### src/rtl/bc_pkg.sv
// bc_pkg: shared miner widths and the nonce type
package bc_pkg;
  localparam int NONCE_W = 32;
  typedef logic [NONCE_W-1:0] nonce_t;
endpackage

### src/rtl/nonce_buffer_mem.sv
// nonce_buffer_mem: DEPTH x NONCE_W register array, sync write, async read
// ports: clk, rst_n, we/wr_addr/wr_data write port, rd_addr/rd_data read port
module nonce_buffer_mem
  import bc_pkg::*;
#(
  parameter int DEPTH   = 8,
  parameter int NONCE_W = bc_pkg::NONCE_W
) (
  input  logic                     clk,
  input  logic                     rst_n,
  input  logic                     we,
  input  logic [$clog2(DEPTH)-1:0] wr_addr,
  input  logic [NONCE_W-1:0]       wr_data,
  input  logic [$clog2(DEPTH)-1:0] rd_addr,
  output logic [NONCE_W-1:0]       rd_data
);
  logic [NONCE_W-1:0] mem [DEPTH];
  // cleared on reset so the fall-through head reads 0 straight out of reset
  always_ff @(posedge clk or negedge rst_n)
    if (!rst_n) for (int i = 0; i < DEPTH; i++) mem[i] <= '0;
    else if (we) mem[wr_addr] <= wr_data;
  assign rd_data = mem[rd_addr];
endmodule

### src/rtl/nonce_buffer.sv
// nonce_buffer: non-stalling FIFO of golden nonces with drop counting and flush
// ports: clk, rst_n; wr_valid/wr_nonce from the miner; flush on new block;
//        rd_ready/rd_valid/rd_nonce to the reader; count, full, overflow,
//        drop_count status; clr_overflow clears overflow and drop_count
module nonce_buffer
  import bc_pkg::*;
#(
  parameter int DEPTH   = 8,
  parameter int NONCE_W = bc_pkg::NONCE_W,
  parameter int DROP_W  = 8
) (
  input  logic                       clk,
  input  logic                       rst_n,
  input  logic                       wr_valid,
  input  logic [NONCE_W-1:0]         wr_nonce,
  input  logic                       flush,
  input  logic                       rd_ready,
  output logic                       rd_valid,
  output logic [NONCE_W-1:0]         rd_nonce,
  output logic [$clog2(DEPTH+1)-1:0] count,
  output logic                       full,
  output logic                       overflow,
  output logic [DROP_W-1:0]          drop_count,
  input  logic                       clr_overflow
);
  localparam int AW = $clog2(DEPTH);
  localparam int CW = $clog2(DEPTH+1);
  if (DEPTH < 2 || (DEPTH & (DEPTH - 1)) != 0) begin : g_bad_depth
    $error("nonce_buffer: DEPTH must be a power of 2 and >= 2");
  end
  logic [AW-1:0] wr_ptr, rd_ptr;
  logic [CW-1:0] cnt_nxt;
  logic pop, push, drop;
  assign pop     = rd_valid & rd_ready;
  assign push    = wr_valid & (!full | pop);
  assign drop    = wr_valid & full & !pop;
  assign cnt_nxt = count + CW'(push) - CW'(pop);
  always_ff @(posedge clk or negedge rst_n)
    if (!rst_n) begin
      wr_ptr     <= '0;
      rd_ptr     <= '0;
      count      <= '0;
      rd_valid   <= 1'b0;
      full       <= 1'b0;
      overflow   <= 1'b0;
      drop_count <= '0;
    end else begin
      // flush overrides any same-cycle push/pop; status counters survive it
      wr_ptr   <= flush ? '0 : wr_ptr + AW'(push);
      rd_ptr   <= flush ? '0 : rd_ptr + AW'(pop);
      count    <= flush ? '0 : cnt_nxt;
      rd_valid <= !flush && cnt_nxt != '0;
      full     <= !flush && cnt_nxt == CW'(DEPTH);
      // a clear wins over a coincident drop; a write lost to flush is not a drop
      overflow   <= clr_overflow ? 1'b0 : overflow | (drop & !flush);
      drop_count <= clr_overflow ? '0 : drop_count + DROP_W'(drop & !flush & ~&drop_count);
    end
  nonce_buffer_mem #(.DEPTH(DEPTH), .NONCE_W(NONCE_W)) u_mem (
    .clk     (clk),
    .rst_n   (rst_n),
    .we      (push & !flush),
    .wr_addr (wr_ptr),
    .wr_data (wr_nonce),
    .rd_addr (rd_ptr),
    .rd_data (rd_nonce)
  );
endmodule

### config.mk
export PLATFORM = ihp-sg13g2
export DESIGN_NAME = nonce_buffer
export DESIGN_NICKNAME = d
export VERILOG_FILES = /design/src/rtl/bc_pkg.sv /design/src/rtl/nonce_buffer_mem.sv /design/src/rtl/nonce_buffer.sv
export SDC_FILE = /design/constraint.sdc
export NUM_CORES = 1
export LEC_CHECK = 0
export BUFFER_PORTS_ARGS = -buffer_cell sg13g2_buf_2
export CAP_MARGIN = 20
export CORE_AREA = 20 20 238 241
export DETAILED_ROUTE_END_ITERATION = 8
export DIE_AREA = 0 0 258 261
export PLACE_DENSITY = 0.79
export SYNTH_ARGS = -nofsm -noshare
export SYNTH_HDL_FRONTEND = slang
export SYNTH_SLANG_ARGS = --single-unit
### constraint.sdc
create_clock -name clk -period 1.1 [get_ports clk]
set_clock_uncertainty 0.05 [all_clocks]
set_input_delay 0.11 -clock clk [delete_from_list [all_inputs] [get_ports clk]]
set_output_delay 0.11 -clock clk [all_outputs]
set_load 0.05 [all_outputs]
== Word-level counts from Yosys, hierarchy flattened ==
Index checks and enable logic that the tools add are counted.

* Register bits after elaboration: 277
* Bits in latches: 0
* Bits in writable memories: 0
* Memory bits (read-only): 0
* Word-level logic and storage cells: 56
* Memories: 0

* $add $sub $neg: 5
* Multiply operators: 0
* Divide/modulo/power cells: 0
* Magnitude comparators: 3
* Equal/unequal tests: 1
* Shifts and indexed selects: 0
* Muxes and demuxes: 11
* Bitwise gates (word level): 12
* Reductions and logical operators: 9

{| class="wikitable"
|+ Operator list
! kind !! number
|-
| $bwmux W256 || 1
|-
| $bmux W32 S3 || 1
|-
| $demux W32 S3 || 1
|-
| $mux W32 || 3
|-
| $add A8 B1 Y8 || 1
|-
| $and A1 B1 Y1 || 8
|-
| $ge A4 B4 Y1 const B || 2
|-
| $mux W8 || 1
|-
| $not A3 Y4 || 2
|-
| $reduce_and A8 Y1 || 1
|-
| $add A3 B1 Y3 || 2
|-
| $mux W3 || 2
|-
| $add A4 B1 Y4 || 1
|-
| $eq A4 B4 Y1 const B || 1
|-
| $logic_not A1 Y1 || 4
|-
| $lt A4 B1 Y1 const B || 1
|-
| $mux W4 || 1
|-
| $reduce_bool A4 Y1 || 1
|-
| $sub A4 B1 Y4 || 1
|-
| $logic_and A1 B1 Y1 || 3
|-
| $or A1 B1 Y1 || 2
|-
| $mux W1 || 1
|}

== Logic depth before layout (Yosys ltp) ==
Gate-level depths: netlist (run 1).

* Depth after elaboration: 7
* Depth in mapped cells: 9
* Gate-level depth less buffers: 5

== By module ==
Synthesis (run 1) repeated with hierarchy kept, for this count alone.

* Cells, all modules: 809
* Area total of the unflattened synthesis: 23,393.0 um2

{| class="wikitable"
|+ Modules (own cells, without submodules)
! module !! times used !! cells each !! area an instance (um2) !! seq. area each (um2)
|-
| nonce_buffer_mem || 1 || 699 || 21,502.5 || 12,541.1
|-
| nonce_buffer || 1 || 110 || 1,890.6 || 1,028.8
|}

== Worst setup path before layout (run 1) ==
OpenSTA, ideal clock, no wires.

* Path type: register to register
* Start: register rd_valid
* End: register u_mem.mem[10] (netlist name)
* Setup time: 0.122 ns
* Arrival time: 1.251 ns
* Data required time: 0.928 ns
* Setup slack: -0.323 ns
* Cell stages (with the launch flop): 9
* Clock period less this slack: 1.423 ns
* Path through: dfrbpq_1 > nand2_2 > a21oi_2 > and3_1 > buf_8 > and3_1 > buf_8 > buf_16 > mux2_1

* Word-level cells in the longest chain between the ends: 4

{| class="wikitable"
|+ Ends and longest elaborated chain
! what !! RTL line !! RTL
|-
| start, declared || nonce_buffer.sv:18 || <nowiki>output logic rd_valid,</nowiki>
|-
| start signal, assigned || nonce_buffer.sv:43 || <nowiki>rd_valid <= 1'b0;</nowiki>
|-
| start signal, assigned || nonce_buffer.sv:52 || <nowiki>rd_valid <= !flush && cnt_nxt != '0;</nowiki>
|-
| $and A1 B1 Y1 || nonce_buffer.sv:34 || <nowiki>assign pop = rd_valid & rd_ready;</nowiki>
|-
| $or A1 B1 Y1 || nonce_buffer.sv:35 || <nowiki>assign push = wr_valid & (!full | pop);</nowiki>
|-
| $and A1 B1 Y1 || nonce_buffer.sv:35 ||
|-
| $and A1 B1 Y1 || nonce_buffer.sv:61 || <nowiki>.we (push & !flush),</nowiki>
|-
| end signal, assigned by index || nonce_buffer_mem.sv:21 || <nowiki>else if (we) mem[wr_addr] <= wr_data;</nowiki>
|-
| end, declared || nonce_buffer_mem.sv:17 || <nowiki>logic [NONCE_W-1:0] mem [DEPTH];</nowiki>
|}

Every way passes these cells.
A chain may end at the register's enable or synchronous reset.

== Final worst setup path (run 1) ==
* Start: register rd_ptr[2]
* End: output port rd_nonce[8]

* Word-level cells in the longest chain between the ends: 4

{| class="wikitable"
|+ Ends and longest elaborated chain
! what !! RTL line !! RTL
|-
| start, declared || nonce_buffer.sv:31 || <nowiki>logic [AW-1:0] wr_ptr, rd_ptr;</nowiki>
|-
| start signal, assigned || nonce_buffer.sv:50 || <nowiki>rd_ptr <= flush ? '0 : rd_ptr + AW'(pop);</nowiki>
|-
| $not A3 Y4 (implied by the code) || nonce_buffer_mem.sv:22 || <nowiki>assign rd_data = mem[rd_addr];</nowiki>
|-
| $bmux W32 S3 || nonce_buffer_mem.sv:22 ||
|-
| $mux W32 (implied by the code) (2 in a row) || nonce_buffer_mem.sv:22 ||
|-
| end, declared || nonce_buffer.sv:19 || <nowiki>output logic [NONCE_W-1:0] rd_nonce,</nowiki>
|}

Every way passes these cells. The select of a mux whose other input is x is not followed.

==> results.txt, run 1 <==
GR Util Metal2 = 19.5%
DR iter-0 viols = 330
finished layout cell area = 29900 um^2
drt wl/cell = 37.7 um
Synth top area share = 58.1%
worst endpoint data arrival time = 1.25 ns
fmax = 709 MHz
share of layout cells above drive strength 1 = 28.7%
Mapped Cells = 816
fin nets = 1119
Hold WC Path Type = in2reg
Tmin final = 1.41 ns
GRT Metal4 Usage = 0.0445%
die footprint = 67300 um^2
critical path fanouts, max = 7
worst-skew pair later-pin latency = 0.31 ns
via count = 7460
Top FF cell, synth = dfrbpq_1
largest cells by area after synthesis = dfrbpq_1 (58%), mux2_1 (22%), mux4_1 (10%), buf_1 (1.5%), buf_8 (1.3%)
clock tree sinks = 277
Initial DRT Pass Iterations = 4
Hold Fails Final Rpt = 0
final setup violating endpoints = 288
Bufs on Longest Clock Path = 3
Ports = 85
Util after Layout = 63.7%
Final Cycle Share = 128%
Critical Path End Type = output pin
synth cell count leaders = mux2_1 (289), dfrbpq_1 (277), mux4_1 (64)
RSZ-0062 raised after global routing = yes
Die Ht = 261 um
Crit Path Class = reg2out
post-DP HPWL = 28600 um
gr ovfl total = 0
Metal3 GRT Util = 13.1%
most frequent cell after synthesis = mux2_1
max-fanout violation count = 0
Worst Slack Setup Final = -0.311 ns
CTS tree = done
sequential element share of the synthesized area = 58.1%
mapped cell area = 23400 um^2
row cnt = 57
CP Launch Type = flop
vias in the first global route = 8421
Max-slew headroom = 88.8%
Slew @ Worst Pin = 0.281 ns
status = finished, violations left
initial antenna violation count = 0
CTS root buf = buf_8
max-slew violations = 0
Most Crowded Layer GR = Metal2
MaxCap Viol Count = 0
Tap Cells = 0
synthesized net count = 854
Synth cell types = 28
core area = 46800 um^2
Crit path required time = 0.94 ns
Total Wirelength = 40900 um
clock-pin slew on the worst setup and hold paths = 0.03 ns
placed cell areas = 25500 um^2
area delta synth->final = 27.8%
first-pass GRT wire length = 63200 um
post-synth top area cell = dfrbpq_1
H-Tree Level Count = 3
Die X-Extent = 258 um
VDD IR max = 17.6 mV
Initial Utilization = 49.9%
yosys warns = 1
ANT cells = 0
GR Util All Layers = 8.00%
largest net degree at the start of global routing = 9
syn avg cell area = 28.6 um^2
fin cells = 1085
Post-Place Cells = 979
ANT nets after route = 0
drt via density = 6.88
RD Place Congestion = 0.507
Synth Register Bits = 277
Num CTS Buffers = 44
number of buffers added on ports = 84
Post-route DRC = 0
Leakage Power = 1.40 uW
failing checks = setup timing
pwr/cell area = 1020 nW/um^2
[worst max-delay path, stage by stage, from the launching register on]
cell,delay [ns]
dfrbpq_2,0.21
buf_8,0.11
buf_8,0.11
mux4_1,0.25
mux2_2,0.15
buf_4,0.11
[power breakdown]
part           internal, uW  switching (uW)
Combinational          2830            2130
Clock                  5930            2970
Sequential            16000             642
Total                 24800            5740
[layout make-up]
type | count | area [um^2]
clock buffer | 50 | 2050
fill | 1903 | 17000
inverter | 7 | 39.9
multi-input combinational | 444 | 8640
sequential | 277 | 13600
timing repair buffer | 307 | 5550
[state kept, by name (all words and copies together), names as in the netlist]
register    cells
u_mem.mem     256
drop_count      8
count           4
rd_ptr          3
wr_ptr          3
full            1
overflow        1
rd_valid        1
[path summary, 6_finish.rpt]
kind                           start             end  slack, ns  cells after the start
max                        rd_ptr[2]     rd_nonce[8]      -0.31                      5
max reg2reg                 rd_valid   u_mem.mem[51]      -0.15                      8
max in group asynchronous      rst_n  u_mem.mem[233]       0.51                      3
min                            flush       rd_ptr[0]       0.05                      3
min reg2reg                 overflow        overflow       0.24                      2
min in group asynchronous      rst_n  u_mem.mem[128]       0.08                      1
[repair_timing]
| action | 4_1_cts | 5_1_grt |
|---|---|---|
| hold buffers | 33 | 0 |
| setup endpoints to repair | 285 | 303 |
| pin swaps | 7 | 8 |
| setup buffers | 17 | 7 |
| endpoints found under the hold margin | 225 | 0 |
| gates resized for setup | 116 | 40 |
[cell usage in the layout (no fill, tap or decap), drive strengths merged]
| cell | Yosys | routed |
|---|---|---|
| xor2 | 6 | 6 |
| o21ai | 5 | 5 |
| nor3 | 3 | 3 |
| mux4 | 64 | 64 |
| inv | 7 | 7 |
| a21oi | 7 | 7 |
| nor4 | 1 | 1 |
| a21o | 1 | 1 |
| nand2b | 1 | 1 |
| nand4 | 7 | 7 |
| nand3 | 8 | 8 |
| xnor2 | 5 | 5 |
| mux2 | 289 | 289 |
| and3 | 3 | 3 |
| nand3b | 1 | 1 |
| nor2 | 17 | 17 |
| dlygate4sd3 | 0 | 33 |
| dfrbpq | 277 | 277 |
| nor2b | 5 | 5 |
| buf | 88 | 324 |
| nand2 | 15 | 15 |
| and2 | 6 | 6 |
[per-layer routing]
metal / wire, um / vias to the layer above / share of wire [%]
Metal3: 18300 / 78 / 45
Metal1: - / 3810 / -
Metal4: 383 / 0 / 0.94
Metal2: 22200 / 3572 / 54
Metal5: 0 / - / 0
[cells by family (layout without fill, tap and decap cells)]
| family | count (synthesis) | count (layout) | synth area share [%] |
|---|---|---|---|
| xor gates and xnor gates | 11 | 11 | 0.683 |
| muxes | 353 | 353 | 32.9 |
| and+or+nand+nor | 67 | 67 | 2.62 |
| buffers and inverters | 95 | 364 | 5.23 |
| AOI/OAI and AO/OA | 13 | 13 | 0.543 |
| DFF | 277 | 277 | 58.1 |
[through the flow]
stage               power [uW]  hold WS [ns]  setup slack, ns  setup TNS [ns]
floorplan                19700         0.157           -0.213          -28.57
global placement         21000         0.230           -0.142          -15.55
detailed placement       21100         0.237           -0.183          -21.28
CTS                      30500        0.0186           -0.339          -25.54
global route             31400        0.0294           -0.399          -47.16
finish                   30500        0.0506           -0.311          -29.58
Note: power is estimated with default switching activity, not from simulation.
==> run 2, diff against run 1 <==
--- a/config.mk
+++ b/config.mk
@@ -6,11 +6,10 @@
 export NUM_CORES = 1
 export LEC_CHECK = 0
 export BUFFER_PORTS_ARGS = -buffer_cell sg13g2_buf_2
-export CAP_MARGIN = 20
 export CORE_AREA = 20 20 238 241
 export DETAILED_ROUTE_END_ITERATION = 8
 export DIE_AREA = 0 0 258 261
-export PLACE_DENSITY = 0.79
+export PLACE_DENSITY = 0.77
 export SYNTH_ARGS = -nofsm -noshare
 export SYNTH_HDL_FRONTEND = slang
 export SYNTH_SLANG_ARGS = --single-unit
==> constraint.sdc (replaced) <==
create_clock -name clk -period 1.4 [get_ports clk]
set_clock_uncertainty 0.05 [all_clocks]
set_input_delay 0.14 -clock clk [delete_from_list [all_inputs] [get_ports clk]]
set_output_delay 0.14 -clock clk [all_outputs]
set_load 0.05 [all_outputs]
==> results.txt, run 2 (same netlist as run 1, synthesis figures left out) <==
first-pass GRT wire length = 59000 um (was 63200 um)
Num CTS Buffers = 44 (unchanged)
total power = 23700 uW (was 30500 uW)
commonest non-fill, non-tap cells in the layout = mux2_1 (280), dfrbpq_1 (274), buf_2 (88) (was mux2_1 (271), dfrbpq_1 (267), buf_8 (86))
reg2reg end = u_mem.mem[61] (was u_mem.mem[51])
pwr/cell area = 864 nW/um^2 (was 1020 nW/um^2)
max-fanout violation count = 0 (unchanged)
post-DP HPWL = 27500 um (was 28600 um)
Slew @ Worst Pin = 0.277 ns (was 0.281 ns)
share of layout cells above drive strength 1 = 24.0% (was 28.7%)
Initial DRT Pass Iterations = 4 (unchanged)
Die X-Extent = 258 um (unchanged)
hold path start = wr_nonce[20] (was flush)
Initial Utilization = 49.9% (unchanged)
number of buffers added on ports = 84 (unchanged)
Hold WC Path Type = in2reg (unchanged)
row cnt = 57 (unchanged)
Final Cycle Share = 103%
Ports = 85 (unchanged)
pre-CTS setup slack = -0.0166 ns (was -0.183 ns)
gr ovfl total = 0 (unchanged)
Die Ht = 261 um (unchanged)
MaxCap Viol Count = 0 (unchanged)
final setup violating endpoints = 23 (was 288)
largest registers = u_mem.mem x256, drop_count x8, count x4 (unchanged)
drt wl/cell = 37.8 um (was 37.7 um)
hold endpoint = u_mem.mem[52] (was rd_ptr[0])
Tmin final = 1.44 ns
Hold Slack = 0.0289 ns (was 0.0506 ns)
CTS tree = done (unchanged)
Max-slew headroom = 89.0% (was 88.8%)
Bufs on Longest Clock Path = 3 (unchanged)
largest net degree at the start of global routing = 9 (unchanged)
Hold Path Depth = 2 (was 3)
Worst R2R Path Depth = 7 (was 8)
core area = 46800 um^2 (unchanged)
ANT cells = 0 (unchanged)
Crit Path Class = reg2out (unchanged)
reg2reg start = rd_valid (unchanged)
VDD IR max = 9.42 mV (was 17.6 mV)
failing checks = setup timing (unchanged)
Critical Path End Type = output pin (unchanged)
status = finished, violations left (unchanged)
drt via density = 6.95 (was 6.88)
RD Place Congestion = 0.509 (was 0.507)
Leakage Power = 1.48 uW (was 1.40 uW)
Post-route DRC = 0 (unchanged)
die footprint = 67300 um^2 (unchanged)
Crit path required time = 1.21 ns (was 0.94 ns)
Util after Layout = 58.5% (was 63.7%)
placed cell areas = 24600 um^2 (was 25500 um^2)
fmax = 693 MHz
most flop-heavy register = u_mem.mem (unchanged)
vias in the first global route = 8071 (was 8421)
initial antenna violation count = 0 (unchanged)
clock tree sinks = 277 (unchanged)
CTS root buf = buf_8 (unchanged)
worst-skew pair later-pin latency = 0.30 ns (was 0.31 ns)
via count = 7065 (was 7460)
worst endpoint data arrival time = 1.25 ns (about the same)
GR Util All Layers = 7.51% (was 8.00%)
reg2reg setup slack = 0.08 ns (was -0.15 ns)
RSZ-0062 raised after global routing = yes (unchanged)
Hold Fails Final Rpt = 0 (unchanged)
max reg flops = 256 (unchanged)
max-slew violations = 0 (unchanged)
H-Tree Level Count = 3 (unchanged)
ANT nets after route = 0 (unchanged)
finished layout cell area = 27400 um^2 (was 29900 um^2)
most common cell after layout, fill and taps aside = mux2_1 (unchanged)
critical path fanouts, max = 7 (unchanged)
Tap Cells = 0 (unchanged)
DR iter-0 viols = 296 (was 330)
CP Launch Type = flop (unchanged)
clock-pin slew on the worst setup and hold paths = 0.03 ns (about the same)
Total Wirelength = 38500 um (was 40900 um)
Worst Slack Setup Final = -0.0438 ns (was -0.311 ns)
fin nets = 1050 (was 1119)
area delta synth->final = 17.3% (was 27.8%)
## run 2: cell types whose count changed in the layout (fill, tap and decap cells not counted), moves of 5 or more
cell	previous run	this run
buf_16	77	49
dfrbpq_1	267	274
buf_1	58	63
mux2_1	271	280
dfrbpq_2	10	3
dlygate4sd3_1	33	4
buf_8	86	49
buf_2	69	88
mux2_2	18	9
## run 2: worst max path at each step
stage | start | endpoint | slack (ns) | cells past startpoint
floorplan | rd_valid | u_mem.mem[10] | 0.08 | 8
global placement | rd_ready | u_mem.mem[8] | 0.03 | 8
detailed placement | rd_ready | u_mem.mem[4] | -0.02 | 8
CTS | rd_ptr[2] | rd_nonce[16] | -0.09 | 5
global route | rd_ptr[2] | rd_nonce[11] | -0.14 | 5
finish | rd_ptr[2] | rd_nonce[2] | -0.04 | 5
## run 2: metrics by stage
step	instances	TNS, ns
floorplan	816	0
global placement	949	0
detailed placement	951	-0.0750
CTS	1008	-1.89
global route	1016	-3.23
finish	1016	-0.492
## run 2: what timing repair did
item / CTS / global route
setup buffers: 5 / 6
hold buffers: 2 / 2
endpoints found under the setup margin: 36 / 120
gates resized for setup: 71 / 10
pin swaps: 0 / 2
hold endpoints to repair: 9 / 2
## run 2: cell type report
| class | count | area (um^2) |
|---|---|---|
| clock buffers | 50 | 2050 |
| inverters | 7 | 39.9 |
| repair buffers | 238 | 3160 |
| fillers | 2102 | 19400 |
| flip-flops and latches | 277 | 13600 |
| multi-input cells | 444 | 8600 |
## run 2: routing by layer
metal | vias to the layer above | track usage, % | wire length, um
Metal4 | 2 | 0 | 287
Metal5 | - | 0 | 24
Metal2 | 3337 | 17.5 | 20100
Metal1 | 3675 | - | -
Metal3 | 51 | 12.9 | 18000
## run 2: where the power goes
part | total, uW | internal (uW) | switching (uW)
clock network | 6980 | 4660 | 2330
logic | 3650 | 2050 | 1600
registers | 13100 | 12600 | 473
## run 2: critical path, stage by stage (launching register included)
cell and delay [ns]:
dfrbpq_2 0.24, buf_8 0.13, buf_8 0.11, mux4_1 0.23, mux2_1 0.13, buf_4 0.11
==> run 3, diff against run 2 <==
--- a/config.mk
+++ b/config.mk
@@ -10,6 +10,7 @@
 export DETAILED_ROUTE_END_ITERATION = 8
 export DIE_AREA = 0 0 258 261
 export PLACE_DENSITY = 0.77
+export SKIP_CTS_REPAIR_TIMING = 1
 export SYNTH_ARGS = -nofsm -noshare
 export SYNTH_HDL_FRONTEND = slang
 export SYNTH_SLANG_ARGS = --single-unit
==> constraint.sdc (replaced) <==
create_clock -name clk -period 1.4 [get_ports clk]
set_clock_uncertainty 0.05 [all_clocks]
set_input_delay 0.07 -clock clk [delete_from_list [all_inputs] [get_ports clk]]
set_output_delay 0.07 -clock clk [all_outputs]
set_load 0.05 [all_outputs]
==> results.txt, run 3 (same netlist as run 1, synthesis figures left out) <==
area delta synth->final = 19.0% (was 17.3%)
worst endpoint data arrival time = 1.30 ns (was 1.25 ns)
finished layout cell area = 27800 um^2 (was 27400 um^2)
ANT cells = 0 (unchanged)
Hold WC Path Type = in2reg (unchanged)
fmax = 703 MHz (was 693 MHz)
max-slew violations = 0 (unchanged)
pwr/cell area = 853 nW/um^2 (was 864 nW/um^2)
Num CTS Buffers = 44 (unchanged)
max reg flops = 256 (unchanged)
via count = 7171 (was 7065)
post-DP HPWL = 27900 um (was 27500 um)
row cnt = 57 (unchanged)
clock-pin slew on the worst setup and hold paths = 0.03 ns (about the same)
Worst Slack Setup Final = -0.0217 ns (was -0.0438 ns)
Initial Utilization = 49.9% (unchanged)
hold endpoint = overflow (was u_mem.mem[52])
core area = 46800 um^2 (unchanged)
Post-route DRC = 0 (unchanged)
CP max-delay cell = dfrbpq_2 (unchanged)
CTS root buf = buf_8 (unchanged)
hold path start = wr_valid (was wr_nonce[20])
most flop-heavy register = u_mem.mem (unchanged)
Worst R2R Path Depth = 7 (unchanged)
number of buffers added on ports = 84 (unchanged)
Ports = 85 (unchanged)
Die X-Extent = 258 um (unchanged)
Tmin final = 1.42 ns (was 1.44 ns)
H-Tree Level Count = 3 (unchanged)
reg2reg setup slack = 0.08 ns (about the same)
initial antenna violation count = 0 (unchanged)
drt wl/cell = 38.0 um (was 37.8 um)
fin nets = 1074 (was 1050)
Bufs on Longest Clock Path = 3 (unchanged)
Max-slew headroom = 88.9% (was 89.0%)
MaxCap Viol Count = 0 (unchanged)
Hold Fails Final Rpt = 0 (unchanged)
max-fanout violation count = 0 (unchanged)
Slew @ Worst Pin = 0.279 ns (was 0.277 ns)
CP Launch Type = flop (unchanged)
crit path cell chain = buf_2 > buf_16 > mux4_1 > mux2_1 > buf_4 (was buf_8 > buf_8 > mux4_1 > mux2_1 > buf_4)
fillcell total = 2071 (was 2102)
fin cells = 1040 (was 1016)
Critical Path End Type = output pin (unchanged)
placed cell areas = 24500 um^2 (was 24600 um^2)
Hold Slack = 0.0178 ns (was 0.0289 ns)
die footprint = 67300 um^2 (unchanged)
critical path fanouts, max = 8 (was 7)
gr ovfl total = 0 (unchanged)
most common cell after layout, fill and taps aside = mux2_1 (unchanged)
Post-Place Cells = 943 (was 951)
Leakage Power = 1.47 uW (was 1.48 uW)
commonest non-fill, non-tap cells in the layout = mux2_1 (281), dfrbpq_1 (274), buf_2 (90) (was mux2_1 (280), dfrbpq_1 (274), buf_2 (88))
CTS tree = done (unchanged)
vias in the first global route = 8066 (was 8071)
status = finished, violations left (unchanged)
first-pass GRT wire length = 59800 um (was 59000 um)
reg2reg end = u_mem.mem[28] (was u_mem.mem[61])
Total Wirelength = 39500 um (was 38500 um)
reg2reg start = rd_valid (unchanged)
largest registers = u_mem.mem x256, drop_count x8, count x4 (unchanged)
Final Cycle Share = 102% (was 103%)
Crit path required time = 1.28 ns (was 1.21 ns)
worst-skew pair later-pin latency = 0.31 ns (was 0.30 ns)
share of layout cells above drive strength 1 = 24.0% (about the same)
drt via density = 6.90 (was 6.95)
failing checks = setup timing (unchanged)
Crit path largest cell delay = 0.26 ns (was 0.24 ns)
GR Util All Layers = 7.58% (was 7.51%)
DR iter-0 viols = 292 (was 296)
Crit Path Class = reg2out (unchanged)
clock tree sinks = 277 (unchanged)
VDD IR max = 8.91 mV (was 9.42 mV)
Die Ht = 261 um (unchanged)
RSZ-0062 raised after global routing = yes (unchanged)
Initial DRT Pass Iterations = 4 (unchanged)
pre-CTS setup slack = -0.00967 ns (was -0.0166 ns)
ANT nets after route = 0 (unchanged)
final setup violating endpoints = 4 (was 23)
RD Place Congestion = 0.510 (was 0.509)
Tap Cells = 0 (unchanged)
Hold Path Depth = 3 (was 2)
largest net degree at the start of global routing = 9 (unchanged)
-- run 3: cell types whose count changed in the layout (fill, tap and decap cells not counted), sizes merged --
cell,delta
buf,-6
dlygate4sd3,+30
-- run 3: worst max path at each step --
stage          slack (ns)  depth (start not counted)             to      start
3_5_place_dp        -0.01                          7  u_mem.mem[28]   rd_valid
6_report            -0.02                          5    rd_nonce[3]  rd_ptr[2]
4_1_cts             -0.19                          5   rd_nonce[19]  rd_ptr[2]
5_1_grt             -0.12                          5    rd_nonce[3]  rd_ptr[2]
2_1_floorplan        0.08                          8  u_mem.mem[10]   rd_valid
3_3_place_gp         0.05                          7  u_mem.mem[27]   rd_valid
-- run 3: layout make-up --
class | instances | area (um^2) | area share [%]
repair buffers | 262 | 3550 | 12.8
inverters | 7 | 39.9 | 0.143
multi-input cells | 444 | 8600 | 30.9
clock buffers | 50 | 2050 | 7.37
flip-flops and latches | 277 | 13600 | 48.8
-- run 3: per-layer routing --
metal / routed length [um] / vias to the layer above / global-route usage (%)
Metal5: 0 / - / 0
Metal3: 18100 / 44 / 12.9
Metal1: - / 3709 / -
Metal4: 385 / 0 / 0
Metal2: 21100 / 3418 / 17.9
-- run 3: through the flow --
stage          power (uW)  utilization [%]  TNS (ns)
6_report            23700             59.4   -0.0384
5_1_grt             24400             59.4     -2.15
4_1_cts             23400             56.6     -4.14
3_5_place_dp        16400             52.2   -0.0135
3_3_place_gp        16400             52.2         0
2_1_floorplan       15400                -         0
-- run 3: power by group --
part / switching [uW] / internal [uW]
Sequential: 492 / 12600
Combinational: 1600 / 2060
Clock: 2320 / 4660
Total: 4410 / 19300
-- run 3: worst max-delay path: cells and delay by family, from the launching register on --
kind	cells	cell delay [ns]
buffers and inverters	3	0.36
flip-flops	1	0.26
multiplexers	2	0.38
